===== src/rtl/letc_core_branch_resolve_pkg.sv =====
// letc_core_branch_resolve_pkg: shared types for execute-stage branch resolution
package letc_core_branch_resolve_pkg;
  typedef logic [31:0] word_t;
  typedef enum logic [1:0] {BR_NONE, BR_COND, BR_JAL, BR_JALR} branch_type_e;
  typedef enum logic {BRR_IDLE, BRR_REDIRECT} br_resolve_state_e;
endpackage


===== src/rtl/letc_core_branch_resolve_if.sv =====
// letc_core_branch_resolve_if: execute op, fetch redirect, writeback and status signals
interface letc_core_branch_resolve_if #(parameter int CNT_W = 32);
  import letc_core_branch_resolve_pkg::*;
  logic i_valid;
  logic o_ready;
  logic i_is_branch;
  logic i_is_jal;
  logic i_is_jalr;
  word_t i_pc;
  word_t i_imm;
  word_t i_rs1;
  logic i_cmp_result;
  logic i_flush;
  logic o_redirect_valid;
  logic i_redirect_ready;
  word_t o_redirect_pc;
  logic o_flush;
  logic o_wb_valid;
  word_t o_wb_link;
  logic o_misaligned;
  word_t o_misaligned_addr;
  logic [CNT_W-1:0] o_taken_count;
  modport master (
    output i_valid, i_is_branch, i_is_jal, i_is_jalr, i_pc, i_imm, i_rs1, i_cmp_result, i_flush, i_redirect_ready,
    input o_ready, o_redirect_valid, o_redirect_pc, o_flush, o_wb_valid, o_wb_link, o_misaligned, o_misaligned_addr, o_taken_count
  );
  modport slave (
    input i_valid, i_is_branch, i_is_jal, i_is_jalr, i_pc, i_imm, i_rs1, i_cmp_result, i_flush, i_redirect_ready,
    output o_ready, o_redirect_valid, o_redirect_pc, o_flush, o_wb_valid, o_wb_link, o_misaligned, o_misaligned_addr, o_taken_count
  );
endinterface


===== src/rtl/letc_core_branch_resolve.sv =====
// letc_core_branch_resolve: resolves branches/jumps, issues redirect, flush, link and taken count
module letc_core_branch_resolve
  import letc_core_branch_resolve_pkg::*;
#(
  parameter int CNT_W = 32
) (
  input logic i_clk,
  input logic i_rst,
  letc_core_branch_resolve_if.slave bus
);
  br_resolve_state_e state, state_n;
  branch_type_e bt;
  word_t sum, target;
  logic taken, accept, go, mis;
  logic [CNT_W-1:0] cnt;
  assign bus.o_ready = (state == BRR_IDLE) && !bus.i_flush;
  assign bus.o_redirect_valid = (state == BRR_REDIRECT);
  assign bus.o_taken_count = cnt;
  // decode op, compute target and next state; flush overrides accept and handshake
  always_comb begin
    bt = bus.i_is_jal ? BR_JAL : bus.i_is_jalr ? BR_JALR : bus.i_is_branch ? BR_COND : BR_NONE;
    sum = (bt == BR_JALR ? bus.i_rs1 : bus.i_pc) + bus.i_imm;
    target = {sum[31:1], sum[0] & (bt != BR_JALR)};
    taken = (bt == BR_JAL) || (bt == BR_JALR) || (bt == BR_COND && bus.i_cmp_result);
    accept = bus.i_valid && bus.o_ready;
    go = accept && taken && !target[1];
    mis = accept && taken && target[1];
    state_n = bus.i_flush ? BRR_IDLE : go ? BRR_REDIRECT :
              (state == BRR_REDIRECT && !bus.i_redirect_ready) ? BRR_REDIRECT : BRR_IDLE;
  end
  // registered outputs; target/link/addr hold until the next event that owns them
  always_ff @(posedge i_clk or posedge i_rst) begin
    if (i_rst) begin
      state <= BRR_IDLE;
      bus.o_redirect_pc <= '0;
      bus.o_flush <= 1'b0;
      bus.o_wb_valid <= 1'b0;
      bus.o_wb_link <= '0;
      bus.o_misaligned <= 1'b0;
      bus.o_misaligned_addr <= '0;
      cnt <= '0;
    end else begin
      state <= state_n;
      bus.o_flush <= go;
      bus.o_wb_valid <= go && bt != BR_COND;
      bus.o_misaligned <= mis;
      cnt <= cnt + CNT_W'(go);
      if (go) bus.o_redirect_pc <= target;
      if (go) bus.o_wb_link <= bus.i_pc + 32'd4;
      if (mis) bus.o_misaligned_addr <= target;
    end
  end
  a_onehot: assert property (@(posedge i_clk) disable iff (i_rst)
    bus.i_valid |-> $onehot({bus.i_is_branch, bus.i_is_jal, bus.i_is_jalr}));
endmodule


===== src/flat_wrapper.sv =====
// flat-port wrapper written by rule: the top's interface ports become plain ports
module letc_core_branch_resolve_flat import letc_core_branch_resolve_pkg::*;
#(
  parameter int CNT_W = 32
)
  (i_clk, i_rst, bus_i_valid, bus_i_is_branch, bus_i_is_jal, bus_i_is_jalr, bus_i_pc, bus_i_imm, bus_i_rs1, bus_i_cmp_result, bus_i_flush, bus_i_redirect_ready, bus_o_ready, bus_o_redirect_valid, bus_o_redirect_pc, bus_o_flush, bus_o_wb_valid, bus_o_wb_link, bus_o_misaligned, bus_o_misaligned_addr, bus_o_taken_count);
  letc_core_branch_resolve_if #(.CNT_W(CNT_W)) bus_i ();
  input logic i_clk;
  input logic i_rst;
  input wire logic [$bits(bus_i.i_valid)-1:0] bus_i_valid;
  input wire logic [$bits(bus_i.i_is_branch)-1:0] bus_i_is_branch;
  input wire logic [$bits(bus_i.i_is_jal)-1:0] bus_i_is_jal;
  input wire logic [$bits(bus_i.i_is_jalr)-1:0] bus_i_is_jalr;
  input wire logic [$bits(bus_i.i_pc)-1:0] bus_i_pc;
  input wire logic [$bits(bus_i.i_imm)-1:0] bus_i_imm;
  input wire logic [$bits(bus_i.i_rs1)-1:0] bus_i_rs1;
  input wire logic [$bits(bus_i.i_cmp_result)-1:0] bus_i_cmp_result;
  input wire logic [$bits(bus_i.i_flush)-1:0] bus_i_flush;
  input wire logic [$bits(bus_i.i_redirect_ready)-1:0] bus_i_redirect_ready;
  output wire logic [$bits(bus_i.o_ready)-1:0] bus_o_ready;
  output wire logic [$bits(bus_i.o_redirect_valid)-1:0] bus_o_redirect_valid;
  output wire logic [$bits(bus_i.o_redirect_pc)-1:0] bus_o_redirect_pc;
  output wire logic [$bits(bus_i.o_flush)-1:0] bus_o_flush;
  output wire logic [$bits(bus_i.o_wb_valid)-1:0] bus_o_wb_valid;
  output wire logic [$bits(bus_i.o_wb_link)-1:0] bus_o_wb_link;
  output wire logic [$bits(bus_i.o_misaligned)-1:0] bus_o_misaligned;
  output wire logic [$bits(bus_i.o_misaligned_addr)-1:0] bus_o_misaligned_addr;
  output wire logic [$bits(bus_i.o_taken_count)-1:0] bus_o_taken_count;
  assign bus_i.i_valid = bus_i_valid;
  assign bus_i.i_is_branch = bus_i_is_branch;
  assign bus_i.i_is_jal = bus_i_is_jal;
  assign bus_i.i_is_jalr = bus_i_is_jalr;
  assign bus_i.i_pc = bus_i_pc;
  assign bus_i.i_imm = bus_i_imm;
  assign bus_i.i_rs1 = bus_i_rs1;
  assign bus_i.i_cmp_result = bus_i_cmp_result;
  assign bus_i.i_flush = bus_i_flush;
  assign bus_i.i_redirect_ready = bus_i_redirect_ready;
  assign bus_o_ready = bus_i.o_ready;
  assign bus_o_redirect_valid = bus_i.o_redirect_valid;
  assign bus_o_redirect_pc = bus_i.o_redirect_pc;
  assign bus_o_flush = bus_i.o_flush;
  assign bus_o_wb_valid = bus_i.o_wb_valid;
  assign bus_o_wb_link = bus_i.o_wb_link;
  assign bus_o_misaligned = bus_i.o_misaligned;
  assign bus_o_misaligned_addr = bus_i.o_misaligned_addr;
  assign bus_o_taken_count = bus_i.o_taken_count;
  letc_core_branch_resolve #(.CNT_W(CNT_W)) u_core (.i_clk(i_clk), .i_rst(i_rst), .bus(bus_i));
endmodule

===== config.mk =====
export PLATFORM = asap7
export DESIGN_NAME = letc_core_branch_resolve_flat
export DESIGN_NICKNAME = d
export VERILOG_FILES = /design/src/rtl/letc_core_branch_resolve_pkg.sv /design/src/rtl/letc_core_branch_resolve_if.sv /design/src/rtl/letc_core_branch_resolve.sv /design/src/flat_wrapper.sv
export SDC_FILE = /design/constraint.sdc
export NUM_CORES = 1
export LEC_CHECK = 0
export ABC_AREA = 1
export BUFFER_PORTS_ARGS = -buffer_cell BUFx4_ASAP7_75t_R
export CAP_MARGIN = 20
export CORE_ASPECT_RATIO = 1.2
export CORE_MARGIN = 1.2
export CORE_UTILIZATION = 35
export CORNER = TC
export CTS_CLUSTER_SIZE = 10
export DETAILED_ROUTE_END_ITERATION = 8
export SETUP_SLACK_MARGIN = 40.0
export SYNTH_ARGS = -nofsm -noshare
export SYNTH_HDL_FRONTEND = slang
export SYNTH_SLANG_ARGS = --single-unit

===== constraint.sdc =====
# times in ps, capacitances in fF
create_clock -name i_clk -period 410 [get_ports i_clk]
set_input_delay 0 -clock i_clk [delete_from_list [all_inputs] [get_ports i_clk]]
set_output_delay 0 -clock i_clk [all_outputs]
set_load 5 [all_outputs]

## Word-level counts from Yosys, hierarchy flattened

Cells that the tools add are included.

| storage, ports and cells | value |
|---|---|
| register bits | 132 |
| bits of input ports | 105 |
| output and inout port bits | 133 |
| word-level logic and storage cells | 38 |

| operators by class | value |
|---|---|
| add/sub/neg operators | 3 |
| equality and inequality tests | 5 |
| mux-type cells | 7 |
| bitwise operators | 2 |
| reductions and logical operators | 13 |

Operators by type and width:

| kind | count |
|---|---|
| adder 32 x 1 -> 32 bit | 1 |
| adder 32 x 3 -> 32 bit (second input constant) | 1 |
| adder 32 bit | 1 |
| two-way mux 32 bit | 1 |
| logical AND 1 bit | 8 |
| equality test 2 bit (second input constant) | 2 |
| two-way mux 1 bit | 4 |
| two-way mux 2 bit | 2 |
| zero test 1 bit | 3 |
| equality test 2 x 1 -> 1 bit (second input constant) | 1 |
| logical OR 1 bit | 2 |
| inequality test 2 x 1 -> 1 bit (second input constant) | 1 |
| inequality test 2 bit (second input constant) | 1 |
| bitwise AND 1 bit | 1 |
| inverter 1 bit | 1 |

## Logic depth before layout (Yosys ltp)

Gate-level depths: netlist (run 1).

| logic depth | value |
|---|---|
| depth after elaboration | 10 |
| gate-level depth with buffers | 16 |
| gate-level depth less buffers | 15 |

## Worst setup path after synthesis (run 1)

OpenSTA, ideal clock, no wires.

| timing | value |
|---|---|
| kind | input port to flip-flop |
| from | input port bus_i_is_jalr |
| to | register u_core.cnt[24], in the netlist u_core.bus.o_taken_count[24] |
| setup time | 18.9 ps |
| arrival | 422.6 ps |
| slack | -31.5 ps |
| stages | 15 |
| buffers on the path | 2 |
| path through | BUFx6f NAND2x2 BUFx2 NAND2x1 AOI21x1 INVx1 FAx1 INVx1 NAND2x2 NOR2x1 NAND2x1 NOR2x2 AND4x1 NAND2x1 XOR2x2 |

| between the ends | value |
|---|---|
| word-level cells in the longest chain between the ends | 8 |
| elaborated cells on any way between the ends | 14 |

Ends and longest elaborated chain:

| item | line | source |
|---|---|---|
| start: declaration | flat_wrapper.sv:13 | `input wire logic [$bits(bus_i.i_is_jalr)-1:0] bus_i_is_jalr;` |
| two-way mux 2 bit (2 in a row) | letc_core_branch_resolve.sv:21 | `bt = bus.i_is_jal ? BR_JAL : bus.i_is_jalr ? BR_JALR : bus.i_is_branch ? BR_COND : BR_NONE;` |
| equality test 2 bit | letc_core_branch_resolve.sv:22 | `sum = (bt == BR_JALR ? bus.i_rs1 : bus.i_pc) + bus.i_imm;` |
| two-way mux 32 bit | letc_core_branch_resolve.sv:22 |  |
| adder 32 bit | letc_core_branch_resolve.sv:22 |  |
| net u_core.sum[1] | letc_core_branch_resolve.sv:13 | `word_t sum, target;` |
| zero test 1 bit | letc_core_branch_resolve.sv:26 | `go = accept && taken && !target[1];` |
| logical AND 1 bit | letc_core_branch_resolve.sv:26 |  |
| adder 32 x 1 -> 32 bit | letc_core_branch_resolve.sv:47 | `cnt <= cnt + CNT_W'(go);` |
| end signal: assignment | letc_core_branch_resolve.sv:47 |  |
| end: declaration | letc_core_branch_resolve.sv:15 | `logic [CNT_W-1:0] cnt;` |

The timed path passes the listed nets, and every way through them passes these cells.
A chain may end at the register's enable or synchronous reset.

## Worst setup path after layout (run 1)

| timing | value |
|---|---|
| from | register u_core.state, in the netlist u_core.bus.o_redirect_valid |
| to | register u_core.bus.o_wb_link[27] (netlist name) |

| between the ends | value |
|---|---|
| word-level cells in the longest chain between the ends | 5 |

Ends and longest elaborated chain:

| item | line | source |
|---|---|---|
| start: declaration | letc_core_branch_resolve.sv:11 | `br_resolve_state_e state, state_n;` |
| start signal: assignment | letc_core_branch_resolve.sv:43 | `state <= state_n;` |
| inverter 1 bit | letc_core_branch_resolve.sv:16 | `assign bus.o_ready = (state == BRR_IDLE) && !bus.i_flush;` |
| logical AND 1 bit | letc_core_branch_resolve.sv:16 |  |
| logical AND 1 bit | letc_core_branch_resolve.sv:25 | `accept = bus.i_valid && bus.o_ready;` |
| logical AND 1 bit (2 in a row) | letc_core_branch_resolve.sv:26 |  |

No other way between the ends.

==> results of run 1 <==
## cell families after synthesis
family	share of synthesized area (%)
simple gates	31.15
compound gates	23.93
buf+inv	10.31
flops	28.67
xor+xnor	5.798
fa+ha+maj	0.1170
other cells	0.02506
## metrics by stage
step           setup TNS, ps  worst slack [ps]
3_5_place_dp               0             4.125
2_1_floorplan         -7.781            -2.731
3_3_place_gp               0             10.59
6_report                   0             51.89
5_1_grt                    0             39.13
4_1_cts                    0             53.63
## cell type report
cell class	instances	area (µm²)	area share, %
Inverter	301	13.46	5.862
Tap cell	180	5.249	2.286
Timing Repair Buffer	448	41.28	17.98
Tie cell	132	5.774	2.515
Clock inverter	9	0.8311	0.3620
Clock buffer	22	6.167	2.687
Sequential cell	132	50.04	21.80
Multi-Input combinational cell	1004	106.8	46.51
## report_power, final
group          switching [µW]  internal (µW)  total [µW]  leakage, µW
Combinational             642            462        1100        0.143
Sequential               50.2            509         560       0.0232
Clock                     190            330         520       0.0106
## layer usage
layer	vias to the layer above	share of wire (%)
M4	112	9.0
M3	694	50
M1	5601	-
M5	8	3.3
M7	-	0
M6	2	0
M2	7873	38
## registers in the layout, indices dropped and copies added, names as in the netlist
register                      cells
u_core.bus.o_wb_valid             1
u_core.bus.o_flush                1
u_core.bus.o_redirect_valid       1
u_core.bus.o_wb_link             32
u_core.bus.o_misaligned_addr     32
u_core.bus.o_taken_count         32
u_core.bus.o_misaligned           1
u_core.bus.o_redirect_pc         32
## placed cells by master, fill, tap and decap left out, types with 5 or more instances in the layout
cell,synthesis,final
AND2x2,60,60
AND3x1,30,29
AND4x1,10,9
AND5x1,6,6
AO21x1,62,61
AOI21x1,150,150
BUFx16f,0,16
BUFx2,25,143
BUFx3,7,58
BUFx4,0,237
BUFx6f,4,10
DFFASRHQNx1,132,132
INVx1,294,292
INVx2,5,5
NAND2x1,175,171
NAND2x2,12,16
NAND3x1,43,43
NOR2x1,206,205
NOR2x2,7,8
OA21x2,26,26
OAI21x1,124,124
OAI22x1,6,6
OR3x1,8,8
TIEHIx1,1,132
XOR2x2,58,58
## how the worst max path moves through the flow
stage                                            from                                to  slack (ps)
after floorplan                         bus_i_is_jalr      u_core.bus.o_taken_count[24]          -3
after global routing                     bus_i_is_jal          u_core.bus.o_wb_link[27]          39
after CTS                 u_core.bus.o_redirect_valid          u_core.bus.o_wb_link[27]          54
after detailed placement                bus_i_is_jalr  u_core.bus.o_misaligned_addr[25]           4
final                     u_core.bus.o_redirect_valid          u_core.bus.o_wb_link[27]          52
after global placement                  bus_i_is_jalr  u_core.bus.o_misaligned_addr[25]          11
## worst max-delay path: stages (launching register included)
cell and delay (ps):
DFFASRHQNx1 64, INVx2 14, NOR2x1 13, OA211x2 44, NAND2x2 20, BUFx3 30, BUFx6f 31, AO21x2 36
NOR2x1 11, BUFx2 20, AOI21x1 12, BUFx2 19
## timing repair
action                     CTS  global route
hold endpoints to repair   100            27
resized for setup            0             1
setup endpoints to repair    0             1
setup buffers                0             3
hold buffers               125            17
==> load_flow_metrics.sql, run 1 <==
INSERT INTO impl_metrics (metric_group, metric, value, unit) VALUES
('run_status', 'run_status', 'finished, violations left', ''),
('run_status', 'violations_in_the_final_reports', 'hold timing', ''),
('routing', 'detailedRoute.firstIterationViolations', '171', ''),
('placed_design', 'dp_hpwl', '3.971', 'mm'),
('floorplan', 'i_o_pins', '238', ''),
('synthesis', 'ys_async_sr_fraction', '100.0', '%'),
('global_routing', 'maximum_number_of_pins_on_one_net_before_global_route_repair', '52', ''),
('routing', 'drt-m2-wl', '1.812', 'mm'),
('cells_and_area', 'final_layout_size_suffix_gt1_share', '32.52', '%'),
('global_routing', 'grt_pass1_vias', '13450', ''),
('clocking', 'htree_levels', '4', ''),
('global_routing', 'grt_first_pass_wirelength', '7.314', 'mm'),
('global_routing', 'grtUsagem2', '21.26', '%'),
('worst_setup_path', 'critical_path.reg2reg.endpoint', 'u_core.bus.o_wb_link[27]', ''),
('clocking', 'clk_root_buffer_cell', 'BUFx8', ''),
('routing', 'm4RoutedLength', '432', 'µm'),
('worst_setup_path', 'critPathMaxFanout', '31', ''),
('routing', 'drt_first_pass_iters', '4', ''),
('synthesis', 'netlist_area', '174.5', 'µm²'),
('min_path', 'hold-path-cell-count', '7', ''),
('clocking', 'number_of_buffers_inserted_during_clock_tree_synthesis', '17', ''),
('run', 'max_cap_viols', '0', ''),
('cells_and_area', 'layout.cells.non_filler', '2228', ''),
('timing', 'final-max-slew-violation-count', '0', ''),
('placed_design', 'dp_cells', '2052', ''),
('synthesis', 'ys_seq_elements', '132', ''),
('routing', 'route.antenna.remaining_nets', '0', ''),
('clocking', 'cts.sink_count', '132', ''),
('worst_setup_path', 'worst_ep_required_time', '466', 'ps'),
('timing', 'finalCriticalPeriod', '358.1', 'ps'),
('synthesis', 'avgSynthCellArea', '0.1178', 'µm²'),
('worst_setup_path', 'worst-r2r-setup-slack', '52', 'ps'),
('synthesis', 'synthFlopType', 'DFFASRHQNx1', ''),
('min_path', 'hold-path-endpoint', 'u_core.bus.o_misaligned_addr[27]', ''),
('power', 'power_density', '9511', 'nW/µm²'),
('clocking', 'clk_pin_slew', '14', 'ps'),
('worst_setup_path', 'timing_worst_setup_path_type', 'flip-flop to flip-flop', ''),
('clocking', 'cts_buffer_depth', '2', ''),
('synthesis', 'synth_common_cells', 'INVx1, NOR2x1, NAND2x1', ''),
('power', 'fin_total_pwr', '2183', 'µW'),
('floorplan', 'floorplan.core_area', '493.4', 'µm²'),
('min_path', 'worst_hold_path_type', 'input port to flip-flop', ''),
('worst_setup_path', 'reg2reg_from', 'u_core.bus.o_redirect_valid', ''),
('cells_and_area', 'syn2layout_area_growth', '31.55', '%'),
('global_routing', 'grt_most_used_layer', 'M2', ''),
('timing', 'hold_worst_slack', '-6.700', 'ps'),
('min_path', 'timing.hold.worst.start', 'bus_i_imm[27]', ''),
('timing', 'timing.final.crit_share', '87.34', '%'),
('placed_design', 'post_dp_cell_area', '211.9', 'µm²'),
('worst_setup_path', 'worst-r2r-cell-count', '11', ''),
('timing', 'hold_violations', '30', ''),
('worst_setup_path', 'endpoint_kind', 'flip-flop', ''),
('floorplan', 'die-width', '22.78', 'µm'),
('synthesis', 'synthMostInstantiatedCell', 'INVx1', ''),
('routing', 'detail_route.vias_per_cell', '6.414', ''),
('worst_setup_path', 'cp-start-kind', 'flip-flop', ''),
('synthesis', 'synthesis.instances', '1482', ''),
('floorplan', 'die_area', '612.0', 'µm²'),
('synthesis', 'ys_seq_area_share', '28.67', '%'),
('cells_and_area', 'n_antenna_cell', '0', ''),
('cells_and_area', 'final_core_utilization', '46.53', '%'),
('timing', 'worst_slew_margin_rel', '36.79', '%'),
('cells_and_area', 'stdcell_area', '229.6', 'µm²'),
('global_routing', 'grt.m3_usage', '19.35', '%'),
('timing', 'tightest_slew', '202.3', 'ps'),
('timing', 'fmaxAchievable', '2792', 'MHz'),
('cells_and_area', 'nFillCells', '2658', ''),
('floorplan', 'floorplan.initialDensity', '35.37', '%'),
('routing', 'wl_per_cell', '2.154', 'µm'),
('worst_setup_path', 'worst_ep_arrival_time', '414', 'ps'),
('routing', 'drc', '0', '');
Power figures use the tool's default switching activity.
==> run 2, diff against run 1 <==
--- a/config.mk
+++ b/config.mk
@@ -8,12 +8,15 @@
 export ABC_AREA = 1
 export BUFFER_PORTS_ARGS = -buffer_cell BUFx4_ASAP7_75t_R
 export CAP_MARGIN = 20
+export CELL_PAD_IN_SITES_DETAIL_PLACEMENT = 1
+export CELL_PAD_IN_SITES_GLOBAL_PLACEMENT = 1
 export CORE_ASPECT_RATIO = 1.2
 export CORE_MARGIN = 1.2
 export CORE_UTILIZATION = 35
 export CORNER = TC
 export CTS_CLUSTER_SIZE = 10
 export DETAILED_ROUTE_END_ITERATION = 8
+export PLACE_DENSITY_LB_ADDON = 0.1
 export SETUP_SLACK_MARGIN = 40.0
 export SYNTH_ARGS = -nofsm -noshare
 export SYNTH_HDL_FRONTEND = slang
==> run 2 against run 1 <==
- worst hold slack better by 11 ps
- the flow now finishes without violations
- clock-buffer cell count is 1 higher
- global-route usage is 0.65 points higher
- non-clock buffer count is 25 higher
- first-iteration DRC count is 2.9% lower
- final area is 1.2% higher
- utilization is 0.54 points higher
- cell count is 1.2% higher
- flip-flop and latch count stayed put
- fmax is 0.66% higher
==> load_flow_metrics.sql, run 2 (synthesized netlist as in run 1, its figures left out) <==
INSERT INTO impl_metrics (metric_group, metric, value, unit) VALUES
('run_status', 'run_status', 'complete, no violations', ''),
('floorplan', 'i_o_pins', '238', ''),
('floorplan', 'floorplan.core_area', '493.4', 'µm²'),
('clocking', 'number_of_buffers_inserted_during_clock_tree_synthesis', '17', ''),
('clocking', 'cts_tree', 'built', ''),
('worst_setup_path', 'critical_path.slowest_cell', 'DFFASRHQNx1', ''),
('cells_and_area', 'layout.cells.most_common', 'INVx1', ''),
('timing', 'finalCriticalPeriod', '355.7', 'ps'),
('timing', 'worst_slew_margin_rel', '34.34', '%'),
('timing', 'timing.final.crit_share', '86.77', '%'),
('timing', 'grt_setup_unrepaired', 'no', ''),
('clocking', 'cts_buffer_depth', '2', ''),
('floorplan', 'placement_rows', '90', ''),
('worst_setup_path', 'worst_ep_required_time', '471', 'ps'),
('timing', 'fin_tns_setup', '0', 'ps'),
('worst_setup_path', 'critPathMaxFanout', '29', ''),
('power', 'switching_share', '40.34', '%'),
('power', 'power_density', '9465', 'nW/µm²'),
('power', 'power.sequential.fraction', '25.5', '%'),
('routing', 'drt_first_pass_iters', '3', ''),
('routing', 'drc', '0', ''),
('cells_and_area', 'nFillCells', '3554', ''),
('floorplan', 'die-width', '22.78', 'µm'),
('cells_and_area', 'layout.cells.non_filler', '2254', ''),
('placed_design', 'buffer_ports.inserted', '237', ''),
('cells_and_area', 'final_core_utilization', '47.07', '%'),
('floorplan', 'die_area', '612.0', 'µm²'),
('clocking', 'cts.sink_count', '132', ''),
('power', 'irDropWorstVdd', '3.604', 'mV'),
('worst_setup_path', 'crit_family', 'buffers and inverters', ''),
('cells_and_area', 'final_layout_size_suffix_gt1_share', '33.46', '%'),
('worst_setup_path', 'worst_ep_arrival_time', '416', 'ps'),
('placed_design', 'dp_hpwl', '4.268', 'mm'),
('global_routing', 'grt_pass1_vias', '14190', ''),
('worst_setup_path', 'crit_path_cell_trace', 'INVx2 -> NOR2x1 -> OA211x2 -> NAND2x2 -> BUFx3 -> BUFx6f -> AO21x2 -> NOR2x1 -> BUFx2 -> AOI21x1 -> BUFx2', ''),
('power', 'share_comb_of_total_power', '50.9', '%'),
('cells_and_area', 'n_antenna_cell', '0', ''),
('timing', 'final-max-slew-violation-count', '0', ''),
('cells_and_area', 'mostFrequentLayoutCells', 'INVx1, BUFx4, NOR2x1', ''),
('global_routing', 'grt_first_pass_wirelength', '7.773', 'mm'),
('timing', 'fmaxAchievable', '2811', 'MHz'),
('floorplan', 'floorplan.initialDensity', '35.37', '%'),
('power', 'net-switching-power', '886.6', 'µW'),
('cells_and_area', 'num-nets-final', '2167', ''),
('run', 'max_cap_viols', '0', ''),
('routing', 'route.vias.total', '14230', ''),
('placed_design', 'routabilityCongestion', '0.5809', ''),
('worst_setup_path', 'timing_worst_setup_path_type', 'flip-flop to flip-flop', ''),
('timing', 'hold_violations', '0', ''),
('power', 'clockPowerShare', '23.6', '%'),
('clocking', 'clk_pin_slew', '13', 'ps'),
('routing', 'detailedRoute.firstIterationViolations', '166', ''),
('power', 'total_leakage_power', '0.1819', 'µW'),
('worst_setup_path', 'cp-start-kind', 'flip-flop', ''),
('min_path', 'worst_hold_path_type', 'input port to flip-flop', ''),
('worst_setup_path', 'cp_num_buf_inv', '5', ''),
('routing', 'route.antenna.remaining_nets', '0', ''),
('clocking', 'clk_root_buffer_cell', 'BUFx8', ''),
('global_routing', 'maximum_number_of_pins_on_one_net_before_global_route_repair', '50', ''),
('timing', 'timing.final.setup_violations', '0', ''),
('placed_design', 'dp_cells', '2109', ''),
('timing', 'hold_worst_slack', '4.585', 'ps'),
('worst_setup_path', 'critical-path-max-stage-delay', '67', 'ps'),
('clocking', 'htree_levels', '4', ''),
('timing', 'fin_worst_skew', '7.357', 'ps'),
('floorplan', 'die_height', '26.86', 'µm'),
('routing', 'routed_wl', '5.076', 'mm'),
('worst_setup_path', 'endpoint_kind', 'flip-flop', ''),
('routing', 'wl_per_cell', '2.252', 'µm'),
('power', 'internal-power', '1311', 'µW'),
('cells_and_area', 'syn2layout_area_growth', '33.07', '%'),
('routing', 'detail_route.vias_per_cell', '6.312', ''),
('timing', 'tightest_slew', '210.1', 'ps'),
('clocking', 'worst_skew_pair.late_latency', '82', 'ps'),
('global_routing', 'grt-ovfl-total', '0', ''),
('global_routing', 'globalRouteTotalUtil', '10.16', '%');
run 2: cell count changes in the layout (fill, tap and decap cells not counted), sizes merged:
| cell | delta |
|---|---|
| BUF | +26 |
run 2: tightest hold or removal path: cells and delay by family:
kind,cells,cell delay (ps)
and+or+nand+nor,1,16
buffers and inverters,2,40
AOI/OAI and AO/OA,1,17
xor gates and xnor gates,1,27
run 2: per-layer routing:
layer | track usage, % | wire, µm | share of wire (%)
M2 | 20.94 | 1864 | 37
M3 | 22.26 | 2649 | 52
M4 | 2.846 | 356 | 7.0
M5 | 3.073 | 205 | 4.0
M6 | 0 | 0 | 0
M7 | 0 | 0 | 0
run 2: timing repair:
| action | in CTS | in global routing |
|---|---|---|
| gates resized for setup | 0 | 5 |
| endpoints found under the setup margin | 0 | 4 |
| hold buffers | 112 | 0 |
| endpoints found under the hold margin | 81 | 0 |
| setup buffers | 0 | 1 |
run 2: power by group through the flow:
stage / clock network [µW] / logic [µW] / registers (µW)
floorplan: 0 / 741 / 562
global placement: 0 / 1090 / 568
detailed placement: 0 / 1100 / 568
CTS: 525 / 1130 / 562
global route: 540 / 1180 / 568
finish: 518 / 1120 / 561
run 2: final cells by class:
| class | instances | area [µm²] | share of cell area, % |
|---|---|---|---|
| repair buffers | 473 | 43.75 | 18.84 |
| flip-flops and latches | 132 | 50.04 | 21.55 |
| inverters | 301 | 13.46 | 5.795 |
| well taps | 180 | 5.249 | 2.260 |
| tie cells | 132 | 5.774 | 2.486 |
| clock buffers | 23 | 6.240 | 2.687 |
| clock inverters | 9 | 0.8165 | 0.3516 |
| multi-input cells | 1004 | 106.9 | 46.03 |
run 2: path summary, 6_finish.rpt:
check                                            start                      endpoint  slack, ps  depth (start not counted)
setup / recovery           u_core.bus.o_redirect_valid      u_core.bus.o_wb_link[27]         54                         11
hold / removal                             bus_i_pc[5]       u_core.bus.o_wb_link[5]          5                          5
setup reg to reg           u_core.bus.o_redirect_valid      u_core.bus.o_wb_link[27]         54                         11
hold reg to reg               u_core.bus.o_wb_link[11]      u_core.bus.o_wb_link[11]         57                          1
max in group asynchronous                        i_rst  u_core.bus.o_taken_count[10]        305                          6
min in group asynchronous                        i_rst  u_core.bus.o_taken_count[19]          6                          6
run 2: metrics by stage:
step	total power, µW	setup slack [ps]	area (µm²)
after floorplan	1303	-2.731	181.0
after global placement	1662	-8.995	216.7
after detailed placement	1669	-11.75	216.7
after CTS	2221	51.56	232.0
after global routing	2284	42.25	232.2
final	2198	54.26	232.2
==> run 3, diff against run 2 <==
--- a/config.mk
+++ b/config.mk
@@ -8,7 +8,7 @@
 export ABC_AREA = 1
 export BUFFER_PORTS_ARGS = -buffer_cell BUFx4_ASAP7_75t_R
 export CAP_MARGIN = 20
-export CELL_PAD_IN_SITES_DETAIL_PLACEMENT = 1
+export CELL_PAD_IN_SITES_DETAIL_PLACEMENT = 0
 export CELL_PAD_IN_SITES_GLOBAL_PLACEMENT = 1
 export CORE_ASPECT_RATIO = 1.2
 export CORE_MARGIN = 1.2
@@ -18,6 +18,7 @@
 export DETAILED_ROUTE_END_ITERATION = 8
 export PLACE_DENSITY_LB_ADDON = 0.1
 export SETUP_SLACK_MARGIN = 40.0
+export SLEW_MARGIN = 10
 export SYNTH_ARGS = -nofsm -noshare
 export SYNTH_HDL_FRONTEND = slang
 export SYNTH_SLANG_ARGS = --single-unit
==> run 3 against run 2 <==
- sequential share of layout area about the same
- cell count grew 0.13%
- final area about the same
- sequential power hardly changed
- die area did not move
- global-route usage fell by 0.42 points
==> load_flow_metrics.sql, run 3 (synthesized netlist as in run 1, its figures left out) <==
INSERT INTO impl_metrics (metric_group, metric, value, unit) VALUES
('routing', 'route.vias.total', '14160', ''),
('worst_setup_path', 'critical_path.startpoint', 'u_core.bus.o_redirect_valid', ''),
('floorplan', 'die-width', '22.78', 'µm'),
('cells_and_area', 'layout.cells.non_filler', '2257', ''),
('cells_and_area', 'stdcell_area', '232.3', 'µm²'),
('worst_setup_path', 'worst-r2r-setup-slack', '48', 'ps'),
('timing', 'hold_violations', '0', ''),
('placed_design', 'dp_cells', '2109', ''),
('timing', 'post-route-worst-setup-slack', '48.34', 'ps'),
('timing', 'finalCriticalPeriod', '361.7', 'ps'),
('cells_and_area', 'mostFrequentLayoutCells', 'INVx1, BUFx4, NOR2x1', ''),
('cells_and_area', 'final_layout_size_suffix_gt1_share', '33.41', '%'),
('floorplan', 'floorplan.core_area', '493.4', 'µm²'),
('power', 'internal-power', '1310', 'µW'),
('routing', 'drc', '0', ''),
('routing', 'detailedRoute.firstIterationViolations', '144', ''),
('worst_setup_path', 'worst_ep_arrival_time', '424', 'ps'),
('cells_and_area', 'num-nets-final', '2171', ''),
('floorplan', 'floorplan.initialDensity', '35.37', '%'),
('global_routing', 'grt_first_pass_wirelength', '7.447', 'mm'),
('cells_and_area', 'syn2layout_area_growth', '33.13', '%'),
('worst_setup_path', 'endpoint_kind', 'flip-flop', ''),
('placed_design', 'preCtsSetupSlack', '-9.897', 'ps'),
('global_routing', 'maximum_number_of_pins_on_one_net_before_global_route_repair', '50', ''),
('timing', 'fin_worst_skew', '8.359', 'ps'),
('cells_and_area', 'total_area_of_multi_input_combinational_cells', '106.8', 'µm²'),
('timing', 'tightest_slew', '215.8', 'ps'),
('floorplan', 'die_area', '612.0', 'µm²'),
('cells_and_area', 'nFillCells', '2896', ''),
('clocking', 'worst_skew_pair.late_latency', '82', 'ps'),
('clocking', 'clk_root_buffer_cell', 'BUFx8', ''),
('worst_setup_path', 'timing_worst_setup_path_type', 'flip-flop to flip-flop', ''),
('cells_and_area', 'final_core_utilization', '47.09', '%'),
('min_path', 'worst_hold_path_type', 'input port to flip-flop', ''),
('worst_setup_path', 'worst-r2r-cell-count', '11', ''),
('cells_and_area', 'area.sequential', '50.04', 'µm²'),
('timing', 'final-max-slew-violation-count', '0', ''),
('timing', 'grt_setup_unrepaired', 'yes', ''),
('floorplan', 'placement_rows', '90', ''),
('run', 'max_cap_viols', '0', ''),
('power', 'irDropWorstVdd', '4.162', 'mV'),
('timing', 'timing.final.crit_share', '88.21', '%'),
('global_routing', 'grt_pass1_vias', '13640', ''),
('routing', 'wl_per_cell', '2.160', 'µm'),
('power', 'total_leakage_power', '0.1820', 'µW'),
('power', 'clockPowerShare', '23.5', '%'),
('routing', 'drt_first_pass_iters', '4', ''),
('timing', 'timing.final.setup_violations', '0', ''),
('placed_design', 'routabilityCongestion', '0.5809', ''),
('timing', 'fmaxAchievable', '2765', 'MHz'),
('power', 'net-switching-power', '882.4', 'µW'),
('routing', 'detail_route.vias_per_cell', '6.272', ''),
('worst_setup_path', 'reg2reg_from', 'u_core.bus.o_redirect_valid', ''),
('clocking', 'htree_levels', '4', ''),
('placed_design', 'buffer_ports.inserted', '237', ''),
('power', 'share_comb_of_total_power', '50.9', '%'),
('placed_design', 'post_dp_cell_area', '216.7', 'µm²'),
('power', 'power_density', '9438', 'nW/µm²'),
('worst_setup_path', 'worst_ep_required_time', '473', 'ps'),
('worst_setup_path', 'critPathMaxFanout', '29', ''),
('cells_and_area', 'layout.cells.most_common', 'INVx1', ''),
('floorplan', 'i_o_pins', '238', ''),
('global_routing', 'globalRouteTotalUtil', '9.738', '%'),
('clocking', 'cts_tree', 'built', ''),
('cells_and_area', 'n_antenna_cell', '0', ''),
('clocking', 'number_of_buffers_inserted_during_clock_tree_synthesis', '17', ''),
('worst_setup_path', 'critical_path.endpoint', 'u_core.bus.o_wb_link[27]', ''),
('run_status', 'run_status', 'complete, no violations', ''),
('timing', 'hold_worst_slack', '3.663', 'ps'),
('routing', 'routed_wl', '4.874', 'mm'),
('timing', 'worst_slew_margin_rel', '32.56', '%'),
('routing', 'route.antenna.remaining_nets', '0', ''),
('clocking', 'clk_pin_slew', '12', 'ps'),
('placed_design', 'dp_hpwl', '4.117', 'mm'),
('worst_setup_path', 'critical_path.reg2reg.endpoint', 'u_core.bus.o_wb_link[27]', ''),
('power', 'switching_share', '40.24', '%'),
('worst_setup_path', 'cp-start-kind', 'flip-flop', ''),
('global_routing', 'grt-ovfl-total', '0', ''),
('clocking', 'cts_buffer_depth', '2', ''),
('clocking', 'cts.sink_count', '132', ''),
('floorplan', 'die_height', '26.86', 'µm'),
('power', 'power.sequential.fraction', '25.6', '%');
[run 3: timing repair]
action	4_1_cts	5_1_grt
hold endpoints to repair	85	1
hold buffers	114	1
resized for setup	0	1
setup buffers	0	2
setup endpoints to repair	0	3
[run 3: layer usage]
metal	vias up	GRT usage [%]	wire length, µm
M5	0	2.539	174
M4	146	3.509	395
M1	5660	-	-
M2	7805	20.26	1791
M6	0	0	0
M7	-	0	0
M3	546	20.90	2513
[run 3: power by group through the flow]
stage	combinational (µW)	sequential, µW	clock, µW
3_5_place_dp	1100	568	0
2_1_floorplan	741	562	0
6_report	1120	561	515
5_1_grt	1170	568	536
4_1_cts	1130	562	522
3_3_place_gp	1090	568	0
[run 3: how the worst min path moves through the flow]
stage	start	endpoint	slack [ps]	depth (start not counted)
2_1_floorplan	bus_i_pc[26]	u_core.bus.o_wb_link[26]	3	2
3_3_place_gp	i_rst	u_core.bus.o_misaligned_addr[8]	30	2
3_5_place_dp	i_rst	u_core.bus.o_misaligned_addr[8]	30	2
4_1_cts	bus_i_pc[8]	u_core.bus.o_wb_link[8]	0.4	6
5_1_grt	bus_i_imm[21]	u_core.bus.o_misaligned_addr[21]	2	6
6_report	bus_i_rs1[31]	u_core.bus.o_redirect_pc[31]	4	6
[run 3: metrics by stage]
stage	power (µW)	setup TNS (ps)
floorplan	1303	-7.781
global placement	1662	-16.54
detailed placement	1665	-23.56
CTS	2214	0
global route	2275	0
finish	2193	0
[run 3: layout make-up]
class,instances,share of cell area (%)
clock buffers,22,2.655
clock inverters,9,0.3577
inverters,301,5.793
multi-input cells,1004,45.95
flip-flops and latches,132,21.54
well taps,180,2.259
tie cells,132,2.485
repair buffers,477,18.96
[run 3: critical path: stages (launching register included)]
cell and delay (ps):
DFFASRHQNx1 66, INVx2 15, NOR2x1 13, OA211x2 44
NAND2x2 21, BUFx3 31, BUFx6f 30, AO21x1 38
NOR2x1 14, BUFx2 21, AOI21x1 12, BUFx2 19
